--- config.mk ---
export PLATFORM = asap7
export DESIGN_NAME = note_sequencer_flat
export DESIGN_NICKNAME = d
export VERILOG_FILES = /design/src/rtl/music_pkg.sv /design/src/rtl/note_sequencer_if.sv /design/src/rtl/tick_divider.sv /design/src/rtl/note_sequencer.sv /design/src/flat_wrapper.sv
export SDC_FILE = /design/constraint.sdc
export NUM_CORES = 1
export LEC_CHECK = 0
export BUFFER_PORTS_ARGS = -buffer_cell BUFx4_ASAP7_75t_R
export CORE_MARGIN = 1
export CORE_UTILIZATION = 45
export CORNER = WC
export CTS_CLUSTER_SIZE = 25
export DETAILED_ROUTE_END_ITERATION = 12
export PLACE_DENSITY = 0.73
export SYNTH_ARGS = -nofsm -noshare
export SYNTH_HDL_FRONTEND = slang
export SYNTH_HIERARCHICAL = 1
export SYNTH_MINIMUM_KEEP_SIZE = 0
export SYNTH_SLANG_ARGS = --single-unit
--- constraint.sdc ---
# times in ps, capacitances in fF
create_clock -name clk -period 940 [get_ports clk]
set_input_delay 94 -clock clk [delete_from_list [all_inputs] [get_ports clk]]
set_output_delay 94 -clock clk [all_outputs]
set_load 3 [all_outputs]
--- src/rtl/music_pkg.sv ---
// Shared definitions for the music playback path.
//   - Note code range accepted by the tone oscillator (MIDI 21..108, 0 = rest).
//   - Bit positions of the fields inside a 16-bit score ROM entry.
//   - Sequencer FSM state encoding.
//   - validate_note(): maps any code the oscillator cannot play to a rest.
package music_pkg;

  localparam logic [7:0] NOTE_MIN  = 8'd21;
  localparam logic [7:0] NOTE_MAX  = 8'd108;
  localparam logic [7:0] NOTE_REST = 8'd0;

  localparam int NOTE_LSB = 0;
  localparam int NOTE_MSB = 7;
  localparam int DUR_LSB  = 8;
  localparam int DUR_MSB  = 15;

  typedef enum logic [2:0] {
    ST_IDLE  = 3'd0,
    ST_FETCH = 3'd1,
    ST_LOAD  = 3'd2,
    ST_PLAY  = 3'd3,
    ST_DONE  = 3'd4
  } state_e;

  function automatic logic [7:0] validate_note(input logic [7:0] code);
    if (code == NOTE_REST || (code >= NOTE_MIN && code <= NOTE_MAX)) begin
      return code;
    end
    return NOTE_REST;
  endfunction

endpackage

--- src/rtl/note_sequencer_if.sv ---
// Control, score-ROM and note-output signals of the note sequencer.
//   start/stop (pulses), pause/loop (levels)  : game logic -> sequencer
//   rom_addr -> score ROM, rom_data <- score ROM (one cycle read latency)
//   note, busy, beat, done                    : sequencer -> oscillator / game logic
// Modports: master = surrounding system (game logic + ROM), slave = sequencer.
interface note_sequencer_if #(
  parameter int ADDR_W = 6
);
  logic              start;
  logic              stop;
  logic              pause;
  logic              loop;
  logic [ADDR_W-1:0] rom_addr;
  logic [15:0]       rom_data;
  logic [7:0]        note;
  logic              busy;
  logic              beat;
  logic              done;

  modport master (
    output start, stop, pause, loop, rom_data,
    input  rom_addr, note, busy, beat, done
  );

  modport slave (
    input  start, stop, pause, loop, rom_data,
    output rom_addr, note, busy, beat, done
  );
endinterface

--- src/rtl/tick_divider.sv ---
// Tempo tick divider: counts clock cycles within one tempo tick.
//   clk, rst : clock, asynchronous active-high reset
//   en_i     : count this cycle
//   clr_i    : force the count back to 0 (wins over en_i)
//   cnt_o    : current position inside the tick (0..TICK_CYCLES-1)
//   tick_o   : high in the last counted cycle of a tick
module tick_divider #(
  parameter int TICK_CYCLES = 250000,
  parameter int CW          = $clog2(TICK_CYCLES)
) (
  input  logic          clk,
  input  logic          rst,
  input  logic          en_i,
  input  logic          clr_i,
  output logic [CW-1:0] cnt_o,
  output logic          tick_o
);

  logic [CW-1:0] cnt_q, cnt_d;

  assign tick_o = en_i && (cnt_q == CW'(TICK_CYCLES - 1));
  assign cnt_o  = cnt_q;

  always_comb begin
    cnt_d = cnt_q;
    if (clr_i || tick_o) begin
      cnt_d = '0;
    end else if (en_i) begin
      cnt_d = cnt_q + CW'(1);
    end
  end

  always_ff @(posedge clk or posedge rst) begin
    if (rst) begin
      cnt_q <= '0;
    end else begin
      cnt_q <= cnt_d;
    end
  end

endmodule

--- src/rtl/note_sequencer.sv ---
// Note sequencer: walks a song score in an external ROM and presents one
// note code at a time to the tone oscillator.
//   clk, rst : clock, asynchronous active-high reset
//   bus      : note_sequencer_if.slave
//     start/stop pulses, pause/loop levels from game logic
//     rom_addr/rom_data to the score ROM (data one cycle after address)
//     note (0 = silent), busy, beat (tick pulse), done (end-of-score pulse)
// Every output is a register; the note register is loaded with the value
// that belongs to the position the FSM/divider is moving into.
module note_sequencer #(
  parameter int TICK_CYCLES = 250000,
  parameter int GAP_CYCLES  = 0,
  parameter int ADDR_W      = 6
) (
  input  logic            clk,
  input  logic            rst,
  note_sequencer_if.slave bus
);
  import music_pkg::*;

  localparam int                CW        = $clog2(TICK_CYCLES);
  localparam logic [ADDR_W-1:0] ADDR_LAST = '1;

  state_e            state_q;
  logic [ADDR_W-1:0] rom_addr_q;
  logic [7:0]        note_q;
  logic [7:0]        code_q;
  logic [7:0]        tick_rem_q;
  logic              busy_q, beat_q, done_q;

  logic [CW-1:0]     div_cnt, cnt_next;
  logic              tick, div_en, div_clr;
  logic [7:0]        entry_note, entry_dur, rem_next;

  // Articulation gap: the tail of the last tick of a note is silent.
  function automatic logic [7:0] gate_note(input logic [7:0]    code,
                                           input logic [7:0]    rem,
                                           input logic [CW-1:0] cnt);
    if (rem == 8'd1 && int'(cnt) >= (TICK_CYCLES - GAP_CYCLES)) begin
      return NOTE_REST;
    end
    return code;
  endfunction

  assign entry_note = bus.rom_data[NOTE_MSB:NOTE_LSB];
  assign entry_dur  = bus.rom_data[DUR_MSB:DUR_LSB];

  assign div_en  = (state_q == ST_PLAY) && !bus.pause;
  assign div_clr = (state_q != ST_PLAY) || bus.stop || bus.start;

  // Position the divider and tick counter move to at the next edge.
  assign cnt_next = tick ? '0 : div_cnt + CW'(1);
  assign rem_next = tick ? tick_rem_q - 8'd1 : tick_rem_q;

  tick_divider #(
    .TICK_CYCLES(TICK_CYCLES),
    .CW         (CW)
  ) u_div (
    .clk   (clk),
    .rst   (rst),
    .en_i  (div_en),
    .clr_i (div_clr),
    .cnt_o (div_cnt),
    .tick_o(tick)
  );

  always_ff @(posedge clk or posedge rst) begin
    if (rst) begin
      state_q    <= ST_IDLE;
      rom_addr_q <= '0;
      note_q     <= NOTE_REST;
      code_q     <= NOTE_REST;
      tick_rem_q <= '0;
      busy_q     <= 1'b0;
      beat_q     <= 1'b0;
      done_q     <= 1'b0;
    end else begin
      beat_q <= 1'b0;
      done_q <= 1'b0;
      if (bus.stop) begin
        state_q    <= ST_IDLE;
        note_q     <= NOTE_REST;
        tick_rem_q <= '0;
        busy_q     <= 1'b0;
      end else if (bus.start) begin
        // Restart from the top; note holds until the first entry is loaded.
        state_q    <= ST_FETCH;
        rom_addr_q <= '0;
        busy_q     <= 1'b1;
      end else begin
        case (state_q)
          ST_IDLE: begin
            note_q <= NOTE_REST;
          end
          ST_FETCH: begin
            state_q <= ST_LOAD;
          end
          ST_LOAD: begin
            if (entry_dur == 8'd0) begin
              if (bus.loop) begin
                rom_addr_q <= '0;
                state_q    <= ST_FETCH;
              end else begin
                note_q  <= NOTE_REST;
                done_q  <= 1'b1;
                state_q <= ST_DONE;
              end
            end else begin
              code_q     <= validate_note(entry_note);
              tick_rem_q <= entry_dur;
              note_q     <= bus.pause ? NOTE_REST
                                      : gate_note(validate_note(entry_note), entry_dur, '0);
              state_q    <= ST_PLAY;
            end
          end
          ST_PLAY: begin
            if (bus.pause) begin
              note_q <= NOTE_REST;
            end else if (tick && tick_rem_q == 8'd1) begin
              // Note finished; FETCH/LOAD keep showing its final value.
              beat_q     <= 1'b1;
              tick_rem_q <= 8'd0;
              note_q     <= gate_note(code_q, 8'd1, CW'(TICK_CYCLES - 1));
              if (rom_addr_q != ADDR_LAST) begin
                rom_addr_q <= rom_addr_q + ADDR_W'(1);
                state_q    <= ST_FETCH;
              end else if (bus.loop) begin
                // Last ROM slot behaves like an end marker.
                rom_addr_q <= '0;
                state_q    <= ST_FETCH;
              end else begin
                note_q  <= NOTE_REST;
                done_q  <= 1'b1;
                state_q <= ST_DONE;
              end
            end else begin
              beat_q     <= tick;
              tick_rem_q <= rem_next;
              note_q     <= gate_note(code_q, rem_next, cnt_next);
            end
          end
          ST_DONE: begin
            note_q  <= NOTE_REST;
            busy_q  <= 1'b0;
            state_q <= ST_IDLE;
          end
          default: begin
            note_q  <= NOTE_REST;
            busy_q  <= 1'b0;
            state_q <= ST_IDLE;
          end
        endcase
      end
    end
  end

  assign bus.rom_addr = rom_addr_q;
  assign bus.note     = note_q;
  assign bus.busy     = busy_q;
  assign bus.beat     = beat_q;
  assign bus.done     = done_q;

endmodule

--- src/flat_wrapper.sv ---
// flat-port wrapper written by rule: the top's interface ports become plain ports
module note_sequencer_flat import music_pkg::*;
#(
  parameter int TICK_CYCLES = 250000,
  parameter int GAP_CYCLES  = 0,
  parameter int ADDR_W      = 6
)
  (clk, rst, bus_start, bus_stop, bus_pause, bus_loop, bus_rom_data, bus_rom_addr, bus_note, bus_busy, bus_beat, bus_done);
  note_sequencer_if #(.ADDR_W(ADDR_W)) bus_i ();
  input  logic clk;
  input  logic rst;
  input wire logic [$bits(bus_i.start)-1:0] bus_start;
  input wire logic [$bits(bus_i.stop)-1:0] bus_stop;
  input wire logic [$bits(bus_i.pause)-1:0] bus_pause;
  input wire logic [$bits(bus_i.loop)-1:0] bus_loop;
  input wire logic [$bits(bus_i.rom_data)-1:0] bus_rom_data;
  output wire logic [$bits(bus_i.rom_addr)-1:0] bus_rom_addr;
  output wire logic [$bits(bus_i.note)-1:0] bus_note;
  output wire logic [$bits(bus_i.busy)-1:0] bus_busy;
  output wire logic [$bits(bus_i.beat)-1:0] bus_beat;
  output wire logic [$bits(bus_i.done)-1:0] bus_done;
  assign bus_i.start = bus_start;
  assign bus_i.stop = bus_stop;
  assign bus_i.pause = bus_pause;
  assign bus_i.loop = bus_loop;
  assign bus_i.rom_data = bus_rom_data;
  assign bus_rom_addr = bus_i.rom_addr;
  assign bus_note = bus_i.note;
  assign bus_busy = bus_i.busy;
  assign bus_beat = bus_i.beat;
  assign bus_done = bus_i.done;
  note_sequencer #(.TICK_CYCLES(TICK_CYCLES), .GAP_CYCLES(GAP_CYCLES), .ADDR_W(ADDR_W)) u_core (.clk(clk), .rst(rst), .bus(bus_i));
endmodule
==> flow_metrics.env, run 1 <==
export IMPL_synth_area_leader_cell="DFFASRHQNx1"
export IMPL_grt_pass1_vias=3595
export IMPL_ys_flop_type="DFFASRHQNx1"
export IMPL_power_density_nw_per_um2=1317
export IMPL_fp_dieW_um=12.71
export IMPL_clock_latency_ps=87
export IMPL_die_area_um2=161.4
export IMPL_skew_ps=7.042
export IMPL_boundaryPins=39
export IMPL_final_nets=488
export IMPL_die_y_um=12.71
export IMPL_row_count=39
export IMPL_postSynthAreaPerCell_um2=0.1313
export IMPL_worst_path_buf_inv=1
export IMPL_cts_max_level=2
export IMPL_grt_ovfl_total=0
export IMPL_viasPerCell=6.960
export IMPL_port_buffers=38
export IMPL_multi_input_area_um2=26.45
export IMPL_fmax_mhz=1344
export IMPL_grt_usage_pct=7.391
export IMPL_cp_required_ps=1025
export IMPL_maxCapViolCount=0
export IMPL_core_um2=112.0
export IMPL_cts_tree="done"
export IMPL_ys_seq_area_share_pct=38.95
export IMPL_synthArstFlopShare_pct=100.0
export IMPL_hp_class="in2reg"
export IMPL_dr_pass1_iters=3
export IMPL_fin_crit_sh_pct=79.14
export IMPL_p_leak_nw=649.0
export IMPL_worstPathArrival_ps=829
export IMPL_critPathTopFamily="simple AND/OR/NAND/NOR gates"
export IMPL_gp_congestion=0.5454
export IMPL_cts_resized_gates=0
export IMPL_maxSlewHeadroom_pct=23.18
export IMPL_ant_nets=0
export IMPL_worstPathCellList="INVx1, AND3x1, AND2x2, NAND3x1, OR5x1, NOR2x1, AND4x1, XOR2x2, AND5x1, NOR3x1, AO222x2"
export IMPL_ys_warn_count=34
export IMPL_cp_end_kind="flop"
export IMPL_slowest_stage="DFFASRHQNx1"
export IMPL_synth_cells=393
export IMPL_ys_top_cells_by_count="58 x INVx1, 53 x DFFASRHQNx1, 38 x AO21x1"
export IMPL_setup_tns_ps=0
export IMPL_hold_violations=0
export IMPL_hold_buffers=0
export IMPL_diodes=0
export IMPL_root_buffer="BUFx4"
export IMPL_worst_setup_path_start_kind="flop"
export IMPL_hpwl_um=735.5
export IMPL_rsz0062_at_grt="no"
export IMPL_synth_area_top_cells="DFFASRHQNx1 39%, AO21x1 6.4%, INVx1 4.9%"
export IMPL_ir_worst_vdd_mv=0.8287
export IMPL_area_growth_pct=13.60
export IMPL_cts_path_max_buffers=2
export IMPL_synth_top_area_share_pct=38.95
export IMPL_ff_latch_area_um2=20.09
export IMPL_syn_area_um2=51.58
export IMPL_critical_path_class="reg2reg"
export IMPL_status="complete, no violations"
export IMPL_grt_max_degree=36
export IMPL_synth_most_common_cell="INVx1"
export IMPL_cts_inserted_buffers=5
export IMPL_worst_path_largest_cell_delay_ps=127
export IMPL_routed_wirelength_um=973
export IMPL_drtIter0Drc=108
export IMPL_finalWorstPathRequiredPeriod_ps=743.9
export IMPL_tightest_slew_ps=245.8
export IMPL_routedWlPerCell_um=1.785
export IMPL_fill_cells=596
export IMPL_clock_sinks=53
export IMPL_drive_above_1_share_pct=24.84
export IMPL_ys_seq_elements=53
export IMPL_finalPower_uw=77.17
export IMPL_slew_viol_final=0
export IMPL_grt_pass1_wl_um=1631
export IMPL_setup_violations=0
export IMPL_start_util_pct=46.05
export IMPL_drc_errors=0
export IMPL_vias=3793
export IMPL_synth_distinct_cells=35
export IMPL_worstPathMaxFanout=11
export IMPL_cts_setup_buffers=0
export IMPL_path_clk_slew_ps=46
worst register-to-register path, stage by stage (launching register included):
cell	delay [ps]
DFFASRHQNx1	127
INVx1	48
AND3x1	50
AND2x2	45
NAND3x1	18
OR5x1	84
NOR2x1	68
AND4x1	76
XOR2x2	40
AND5x1	64
NOR3x1	47
AO222x2	76
flip-flops by register name (all words and copies together) (netlist names):
signal	flops
u_core/bus.done	1
u_core/code_q	7
u_core/tick_rem_q	8
u_core/bus.busy	1
u_core/bus.rom_addr	6
u_core/state_q	3
u_core/u_div/cnt_o	18
u_core/bus.beat	1
u_core/bus.note	8
where the power goes:
part           total (mW)  switching, mW  internal [mW]
Sequential         0.0337        0.00155         0.0320
Clock              0.0280         0.0185        0.00943
Combinational      0.0155        0.00873        0.00626
Total              0.0772         0.0288         0.0477
cells in the final DEF (no fill, tap or decap), types with 12 or more instances in the layout:
cell type	count
AND2x2	22
AND3x1	27
AO21x1	38
BUFx4	43
DFFASRHQNx1	53
INVx1	57
NAND2x1	15
NOR2x1	20
OA211x2	16
OAI21x1	13
OR3x1	17
OR4x1	12
TIEHIx1	53
layer usage:
metal	GRT usage (%)	wire, um
M2	18.01	373
M3	15.06	496
M4	1.196	77
M5	1.841	25
M6	0	0
M7	0	0
final timing paths:
check,startpoint,end,slack [ps],depth (start not counted)
worst max-delay path,u_core/state_q[0]$_DFFE_PP0P_,u_core/bus.note[0]$_DFFE_PP0P_,196,11
worst min-delay path,bus_stop,u_core/state_q[0]$_DFFE_PP0P_,33,2
worst max register to register,u_core/state_q[0]$_DFFE_PP0P_,u_core/bus.note[0]$_DFFE_PP0P_,196,11
worst min register to register,u_core/code_q[5]$_DFFE_PP0P_,u_core/code_q[5]$_DFFE_PP0P_,101,2
max in group asynchronous,rst,u_core/bus.done$_DFF_PP0_,810,2
min in group asynchronous,rst,u_core/tick_rem_q[0]$_DFFE_PP0P_,70,2
stage by stage:
step	instance area (um^2)	util [%]	instances	setup slack [ps]	hold slack, ps
3_3_place_gp	57.77	51.57	537	216.7	100.8
4_1_cts	58.60	52.31	545	201.2	32.16
5_1_grt	58.60	52.31	545	172.6	29.72
6_report	58.60	52.31	545	196.1	33.25
3_5_place_dp	57.77	51.57	537	205.4	102.0
2_1_floorplan	53.81	-	444	185.3	99.32
area by class of cell:
| class | count | share of cell area, % |
|---|---|---|
| inverter | 59 | 4.454 |
| clock inverter | 3 | 0.5474 |
| sequential | 53 | 34.29 |
| timing repair buffer | 40 | 6.867 |
| tie | 53 | 3.956 |
| tap | 78 | 3.882 |
| multi-input combinational | 254 | 45.14 |
| clock buffer | 5 | 0.8709 |
cells by family after synthesis:
kind of cell           synth area share (%)
AO/OA/AOI/OAI                         21.57
XOR/XNOR                              2.176
buffers and inverters                 9.610
flip-flops                            38.95
other                                0.1696
AND/OR/NAND/NOR                       27.53
No activity file was read; power rests on OpenSTA's default activity.
==> run 2: changes to the inputs <==
--- a/config.mk
+++ b/config.mk
@@ -5,6 +5,7 @@
 export SDC_FILE = /design/constraint.sdc
 export NUM_CORES = 1
 export LEC_CHECK = 0
+export ABC_AREA = 1
 export BUFFER_PORTS_ARGS = -buffer_cell BUFx4_ASAP7_75t_R
 export CORE_MARGIN = 1
 export CORE_UTILIZATION = 45
==> constraint.sdc (replaced) <==
# times in ps, capacitances in fF
create_clock -name clk -period 700 [get_ports clk]
set_input_delay 70 -clock clk [delete_from_list [all_inputs] [get_ports clk]]
set_output_delay 70 -clock clk [all_outputs]
set_load 3 [all_outputs]
==> flow_metrics.env, run 2 <==
export IMPL_status="complete, no violations"
export IMPL_drtIter0Drc=72
export IMPL_placed_cell_area_um2=70.16
export IMPL_ys_seq_elements=53
export IMPL_whs_endpoint="u_core/tick_rem_q[7]$_DFFE_PP0P_"
export IMPL_ir_worst_vdd_mv=0.9205
export IMPL_worstPathArrival_ps=723
export IMPL_viasPerCell=6.302
export IMPL_synth_cells=496
export IMPL_cts_inserted_buffers=5
export IMPL_synth_distinct_cells=38
export IMPL_drc_errors=0
export IMPL_r2r_end="u_core/bus.note[5]$_DFFE_PP0P_"
export IMPL_hpwl_um=902.7
export IMPL_final_core_util_pct=52.79
export IMPL_critical_path_class="reg2reg"
export IMPL_skew_ps=6.196
export IMPL_start_util_pct=45.81
export IMPL_core_um2=135.4
export IMPL_fin_cells=679
export IMPL_syn_area_um2=62.04
export IMPL_ant_nets=0
export IMPL_grt_pass1_vias=4238
export IMPL_cp_required_ps=756
export IMPL_fin_crit_sh_pct=95.18
export IMPL_clock_latency_ps=88
export IMPL_hold_buffers=0
export IMPL_cts_max_level=2
export IMPL_layout_commonest_cell="NAND2x1"
export IMPL_maxSlewHeadroom_pct=21.23
export IMPL_worstPathMaxFanout=7
export IMPL_synthArstFlopShare_pct=100.0
export IMPL_fill_cells=720
export IMPL_synth_top_area_share_pct=32.39
export IMPL_cts_path_max_buffers=2
export IMPL_drive_above_1_share_pct=24.45
export IMPL_slew_viol_final=0
export IMPL_rsz0062_at_grt="no"
export IMPL_synth_area_top_cells="DFFASRHQNx1 32%, NAND2x1 11%, NOR2x1 8.3%"
export IMPL_r2r_slack_ps=34
export IMPL_ys_warn_count=34
export IMPL_clock_sinks=53
export IMPL_whs_ps=21.33
export IMPL_largest_register_ffs=18
export IMPL_min_path_cells=3
export IMPL_fmax_mhz=1501
export IMPL_finalWorstPathRequiredPeriod_ps=666.2
export IMPL_routed_wirelength_um=1107
export IMPL_cts_tree="done"
export IMPL_routedWlPerCell_um=1.630
export IMPL_die_y_um=13.74
export IMPL_final_area_um2=71.49
export IMPL_grt_pass1_wl_um=1863
export IMPL_fp_dieW_um=13.74
export IMPL_synth_area_leader_cell="DFFASRHQNx1"
export IMPL_finalPower_uw=119.8
export IMPL_postSynthAreaPerCell_um2=0.1251
export IMPL_diodes=0
export IMPL_cp_end_kind="flop"
export IMPL_power_density_nw_per_um2=1676
export IMPL_hp_class="in2reg"
export IMPL_reg2reg_depth=17
export IMPL_layout_setup_ws_ps=33.76
export IMPL_rr_startpoint="u_core/state_q[2]$_DFFE_PP0P_"
export IMPL_synth_most_common_cell="NAND2x1"
export IMPL_p_leak_nw=755.5
export IMPL_area_growth_pct=15.23
export IMPL_vias=4279
export IMPL_grt_max_degree=36
export IMPL_dp_slack_ps=2.542
export IMPL_grt_ovfl_total=0
export IMPL_hold_violations=0
export IMPL_setup_violations=0
export IMPL_dr_pass1_iters=4
export IMPL_port_buffers=38
export IMPL_maxCapViolCount=0
export IMPL_ys_flop_type="DFFASRHQNx1"
export IMPL_min_from="bus_rom_data[15]"
export IMPL_root_buffer="BUFx4"
export IMPL_row_count=43
export IMPL_worst_setup_path_start_kind="flop"
export IMPL_gp_congestion=0.5576
export IMPL_tightest_slew_ps=252.1
export IMPL_ys_top_cells_by_count="77 x NAND2x1, 75 x INVx1, 59 x NOR2x1"
export IMPL_grt_usage_pct=7.417
export IMPL_ys_seq_area_share_pct=32.39
export IMPL_setup_tns_ps=0
export IMPL_layout_common_cells="77 x NAND2x1, 74 x INVx1, 58 x NOR2x1"
export IMPL_final_nets=614
export IMPL_boundaryPins=39
export IMPL_path_clk_slew_ps=43
export IMPL_place_inst=667
export IMPL_die_area_um2=188.8
## run 2: cell types whose count changed after synthesis, sizes merged, moves of 8 or more
| cell | before | now |
|---|---|---|
| AO21 | 38 | 19 |
| AOI21 | 9 | 22 |
| BUF | 25 | 11 |
| INV | 59 | 89 |
| NAND2 | 15 | 89 |
| NAND3 | 1 | 11 |
| NOR2 | 20 | 69 |
| OA211 | 16 | 1 |
| OAI21 | 13 | 23 |
| OR2 | 10 | 0 |
| OR4 | 12 | 4 |
## run 2: area by class of cell
type	count	area, um^2	area share, %
sequential	53	20.09	28.11
multi-input combinational	341	36.77	51.44
timing repair buffer	49	4.768	6.669
tap	86	2.508	3.508
clock buffer	6	0.6853	0.9586
clock inverter	2	0.1604	0.2244
tie	53	2.318	3.243
inverter	89	4.184	5.854
## run 2: what timing repair did
item	CTS	global route
gates resized for setup	0	2
setup buffers	1	3
endpoints found under the setup margin	7	7
pin swaps	1	2
## run 2: how the worst max path moves through the flow
stage                             startpoint                             end  slack [ps]  depth (start not counted)
2_1_floorplan  u_core/state_q[2]$_DFFE_PP0P_  u_core/bus.note[0]$_DFFE_PP0P_           7                         16
3_3_place_gp   u_core/state_q[2]$_DFFE_PP0P_  u_core/bus.note[4]$_DFFE_PP0P_          23                         16
3_5_place_dp   u_core/state_q[2]$_DFFE_PP0P_  u_core/bus.note[5]$_DFFE_PP0P_           3                         16
4_1_cts        u_core/state_q[2]$_DFFE_PP0P_  u_core/bus.note[5]$_DFFE_PP0P_          17                         17
5_1_grt        u_core/state_q[2]$_DFFE_PP0P_  u_core/bus.note[5]$_DFFE_PP0P_           4                         17
6_report       u_core/state_q[2]$_DFFE_PP0P_  u_core/bus.note[5]$_DFFE_PP0P_          34                         17
## run 2: cells by family (layout without fill, tap and decap cells)
| group | count (synthesis) | count (layout) | synth area share (%) |
|---|---|---|---|
| other | 2 | 53 | 0.1410 |
| AO/OA/AOI/OAI | 92 | 92 | 16.78 |
| buffers and inverters | 100 | 146 | 8.390 |
| AND/OR/NAND/NOR | 238 | 238 | 39.44 |
| flip-flops | 53 | 53 | 32.39 |
| XOR/XNOR | 11 | 11 | 2.867 |
## run 2: worst max-delay path, cell delays in order (launching register included)
cell and delay (ps):
DFFASRHQNx1 118, NAND2x1 39, NOR2x1 26, AND2x2 36, AND2x2 32, NAND2x1 23
NOR3x1 27, AND2x4 43, NAND2x2 29, NOR2x2 33, NAND3x1 32, XOR2x2 54
NAND2x1 25, NOR2x1 20, AOI21x1 23, BUFx6f 34, AOI21x1 18, OAI21x1 19
## run 2: power breakdown
part           internal, mW  switching, mW  total, mW
logic                0.0119         0.0165     0.0290
clock network        0.0150         0.0227     0.0377
registers            0.0499        0.00305     0.0531
## run 2: layer usage
metal / routed length [um] / track usage [%] / vias to the layer above
M2: 405 / 15.38 / 2340
M6: 0 / 0 / 0
M3: 587 / 16.24 / 195
M7: 0 / 0 / -
M5: 40 / 2.607 / 0
M4: 74 / 1.707 / 34
M1: - / - / 1710
==> run 3: changes to the inputs <==
--- a/config.mk
+++ b/config.mk
@@ -5,13 +5,13 @@
 export SDC_FILE = /design/constraint.sdc
 export NUM_CORES = 1
 export LEC_CHECK = 0
-export ABC_AREA = 1
 export BUFFER_PORTS_ARGS = -buffer_cell BUFx4_ASAP7_75t_R
 export CORE_MARGIN = 1
 export CORE_UTILIZATION = 45
 export CORNER = WC
-export CTS_CLUSTER_SIZE = 25
+export CTS_CLUSTER_SIZE = 12
 export DETAILED_ROUTE_END_ITERATION = 12
+export GPL_ROUTABILITY_DRIVEN = 0
 export PLACE_DENSITY = 0.73
 export SYNTH_ARGS = -nofsm -noshare
 export SYNTH_HDL_FRONTEND = slang
==> flow_metrics.env, run 3 (synthesis gave the netlist of run 1 again) <==
export IMPL_critPathTopFamily="simple AND/OR/NAND/NOR gates"
export IMPL_hold_buffers=0
export IMPL_worstPathCellList="INVx2, AND3x4, AND2x4, NAND3x1, OR5x1, NOR2x1, AND4x1, XOR2x2, AND5x1, NOR3x1, AO222x2"
export IMPL_cts_max_level=2
export IMPL_drtIter0Drc=87
export IMPL_grt_max_degree=36
export IMPL_boundaryPins=39
export IMPL_cp_end_kind="flop"
export IMPL_start_util_pct=46.05
export IMPL_p_sw_share_pct=37.98
export IMPL_cts_path_max_buffers=2
export IMPL_m2_usage_pct=18.54
export IMPL_seqPwrFrac_pct=42.8
export IMPL_use_m3_pct=15.25
export IMPL_p_switching_uw=40.02
export IMPL_reg2reg_depth=11
export IMPL_grt_ovfl_total=0
export IMPL_final_area_um2=59.69
export IMPL_worst_path_buf_inv=1
export IMPL_grt_pass1_vias=3518
export IMPL_skew_ps=7.532
export IMPL_clock_sinks=53
export IMPL_fp_dieW_um=12.71
export IMPL_die_area_um2=161.4
export IMPL_dr_wl_m3_um=513
export IMPL_drive_above_1_share_pct=26.43
export IMPL_cts_setup_buffers=0
export IMPL_path_clk_slew_ps=51
export IMPL_pwr_share_comb_pct=20.3
export IMPL_cp_num_cells=11
export IMPL_fmax_mhz=1504
export IMPL_setup_tns_ps=0
export IMPL_cts_resized_gates=0
export IMPL_p_leak_nw=664.3
export IMPL_final_nets=494
export IMPL_area_growth_pct=15.72
export IMPL_core_um2=112.0
export IMPL_multi_input_area_um2=26.62
export IMPL_ant_nets=0
export IMPL_routed_wirelength_um=1010
export IMPL_fin_crit_sh_pct=94.98
export IMPL_fill_cells=592
export IMPL_maxCapViolCount=0
export IMPL_vias=3878
export IMPL_power_density_nw_per_um2=1766
export IMPL_status="complete, no violations"
export IMPL_grt_pass1_wl_um=1642
export IMPL_cp_required_ps=786
export IMPL_viasPerCell=7.038
export IMPL_placed_cell_area_um2=58.33
export IMPL_hpwl_um=741.6
export IMPL_p_int_uw=64.70
export IMPL_worstPathArrival_ps=751
export IMPL_grt_busiest_layer="M2"
export IMPL_setup_violations=0
export IMPL_hold_violations=0
export IMPL_tightest_slew_ps=246.7
export IMPL_row_count=39
export IMPL_worst_path_largest_cell_delay_ps=108
export IMPL_maxSlewHeadroom_pct=22.91
export IMPL_wl_m4_um=81
export IMPL_cts_inserted_buffers=5
export IMPL_ir_worst_vdd_mv=0.9805
export IMPL_routedWlPerCell_um=1.833
export IMPL_largest_register_ffs=18
export IMPL_drc_errors=0
export IMPL_wl_m2_um=394
export IMPL_rsz0062_at_grt="no"
export IMPL_m4_usage_pct=1.831
export IMPL_dr_pass1_iters=4
export IMPL_worstPathMaxFanout=8
export IMPL_layout_commonest_cell="INVx1"
export IMPL_clockPowerShare_pct=37.0
export IMPL_clock_latency_ps=89
export IMPL_die_y_um=12.71
export IMPL_critical_path_class="reg2reg"
export IMPL_port_buffers=38
export IMPL_slowest_stage="DFFASRHQNx1"
export IMPL_slew_viol_final=0
export IMPL_diodes=0
export IMPL_grt_usage_pct=7.633
export IMPL_root_buffer="BUFx4"
export IMPL_cts_tree="done"
export IMPL_hp_class="in2reg"
export IMPL_min_path_cells=2
export IMPL_ff_latch_area_um2=20.09
export IMPL_worst_setup_path_start_kind="flop"
export IMPL_finalWorstPathRequiredPeriod_ps=664.9
export IMPL_layout_common_cells="55 x INVx1, 53 x DFFASRHQNx1, 53 x TIEHIx1"
run 3: cell types whose count changed in the layout (fill, tap and decap cells not counted), sizes merged, moves of 10 or more:
cell   previous run  this run
OR2               0        10
AO21             19        38
INV              91        60
OA211             1        16
OAI21            23        13
NAND3            11         1
NOR2             69        20
AOI21            22         9
NAND2            89        15
run 3: final timing paths:
| check | start | end | slack, ps |
|---|---|---|---|
| setup reg to reg | u_core/state_q[0]$_DFFE_PP0P_ | u_core/bus.note[0]$_DFFE_PP0P_ | 35 |
| hold reg to reg | u_core/bus.note[7]$_DFFE_PP0P_ | u_core/bus.note[7]$_DFFE_PP0P_ | 101 |
| max in group asynchronous | rst | u_core/bus.rom_addr[2]$_DFFE_PP0P_ | 595 |
| setup / recovery | u_core/state_q[0]$_DFFE_PP0P_ | u_core/bus.note[0]$_DFFE_PP0P_ | 35 |
| min in group asynchronous | rst | u_core/u_div/cnt_o[17]$_DFFE_PP0P_ | 48 |
| hold / removal | bus_rom_data[4] | u_core/bus.note[4]$_DFFE_PP0P_ | 25 |
run 3: through the flow:
step	worst slack, ps	util (%)	hold WS [ps]	std cells	power (mW)
final	35.14	53.29	24.75	551	0.1054
after global routing	14.67	53.29	18.60	551	0.1099
after CTS	38.35	53.22	3.203	550	0.1063
after detailed placement	43.49	52.08	101.3	542	0.06759
after global placement	50.32	52.08	100.9	542	0.06734
after floorplan	6.838	-	86.51	444	0.06190
run 3: final cells by class:
type                       instances  share of cell area [%]
inverter                          59                   4.421
clock inverter                     3                   1.295
clock buffer                       5                  0.8549
timing repair buffer              46                   7.474
multi-input combinational        254                   44.60
tie                               53                   3.884
tap                               78                   3.810
sequential                        53                   33.66
run 3: routing by layer:
metal	up-vias	part of all wire [%]
M1	1472	-
M2	2153	39
M3	225	51
M4	28	8.0
M5	0	2.1
M6	0	0
M7	-	0
run 3: power groups by stage:
stage               Clock (mW)  Sequential, mW  Combinational, mW
floorplan                    0          0.0457             0.0162
global placement             0          0.0464             0.0210
detailed placement           0          0.0464             0.0211
CTS                     0.0401          0.0450             0.0212
global route            0.0421          0.0452             0.0226
finish                  0.0390          0.0451             0.0214
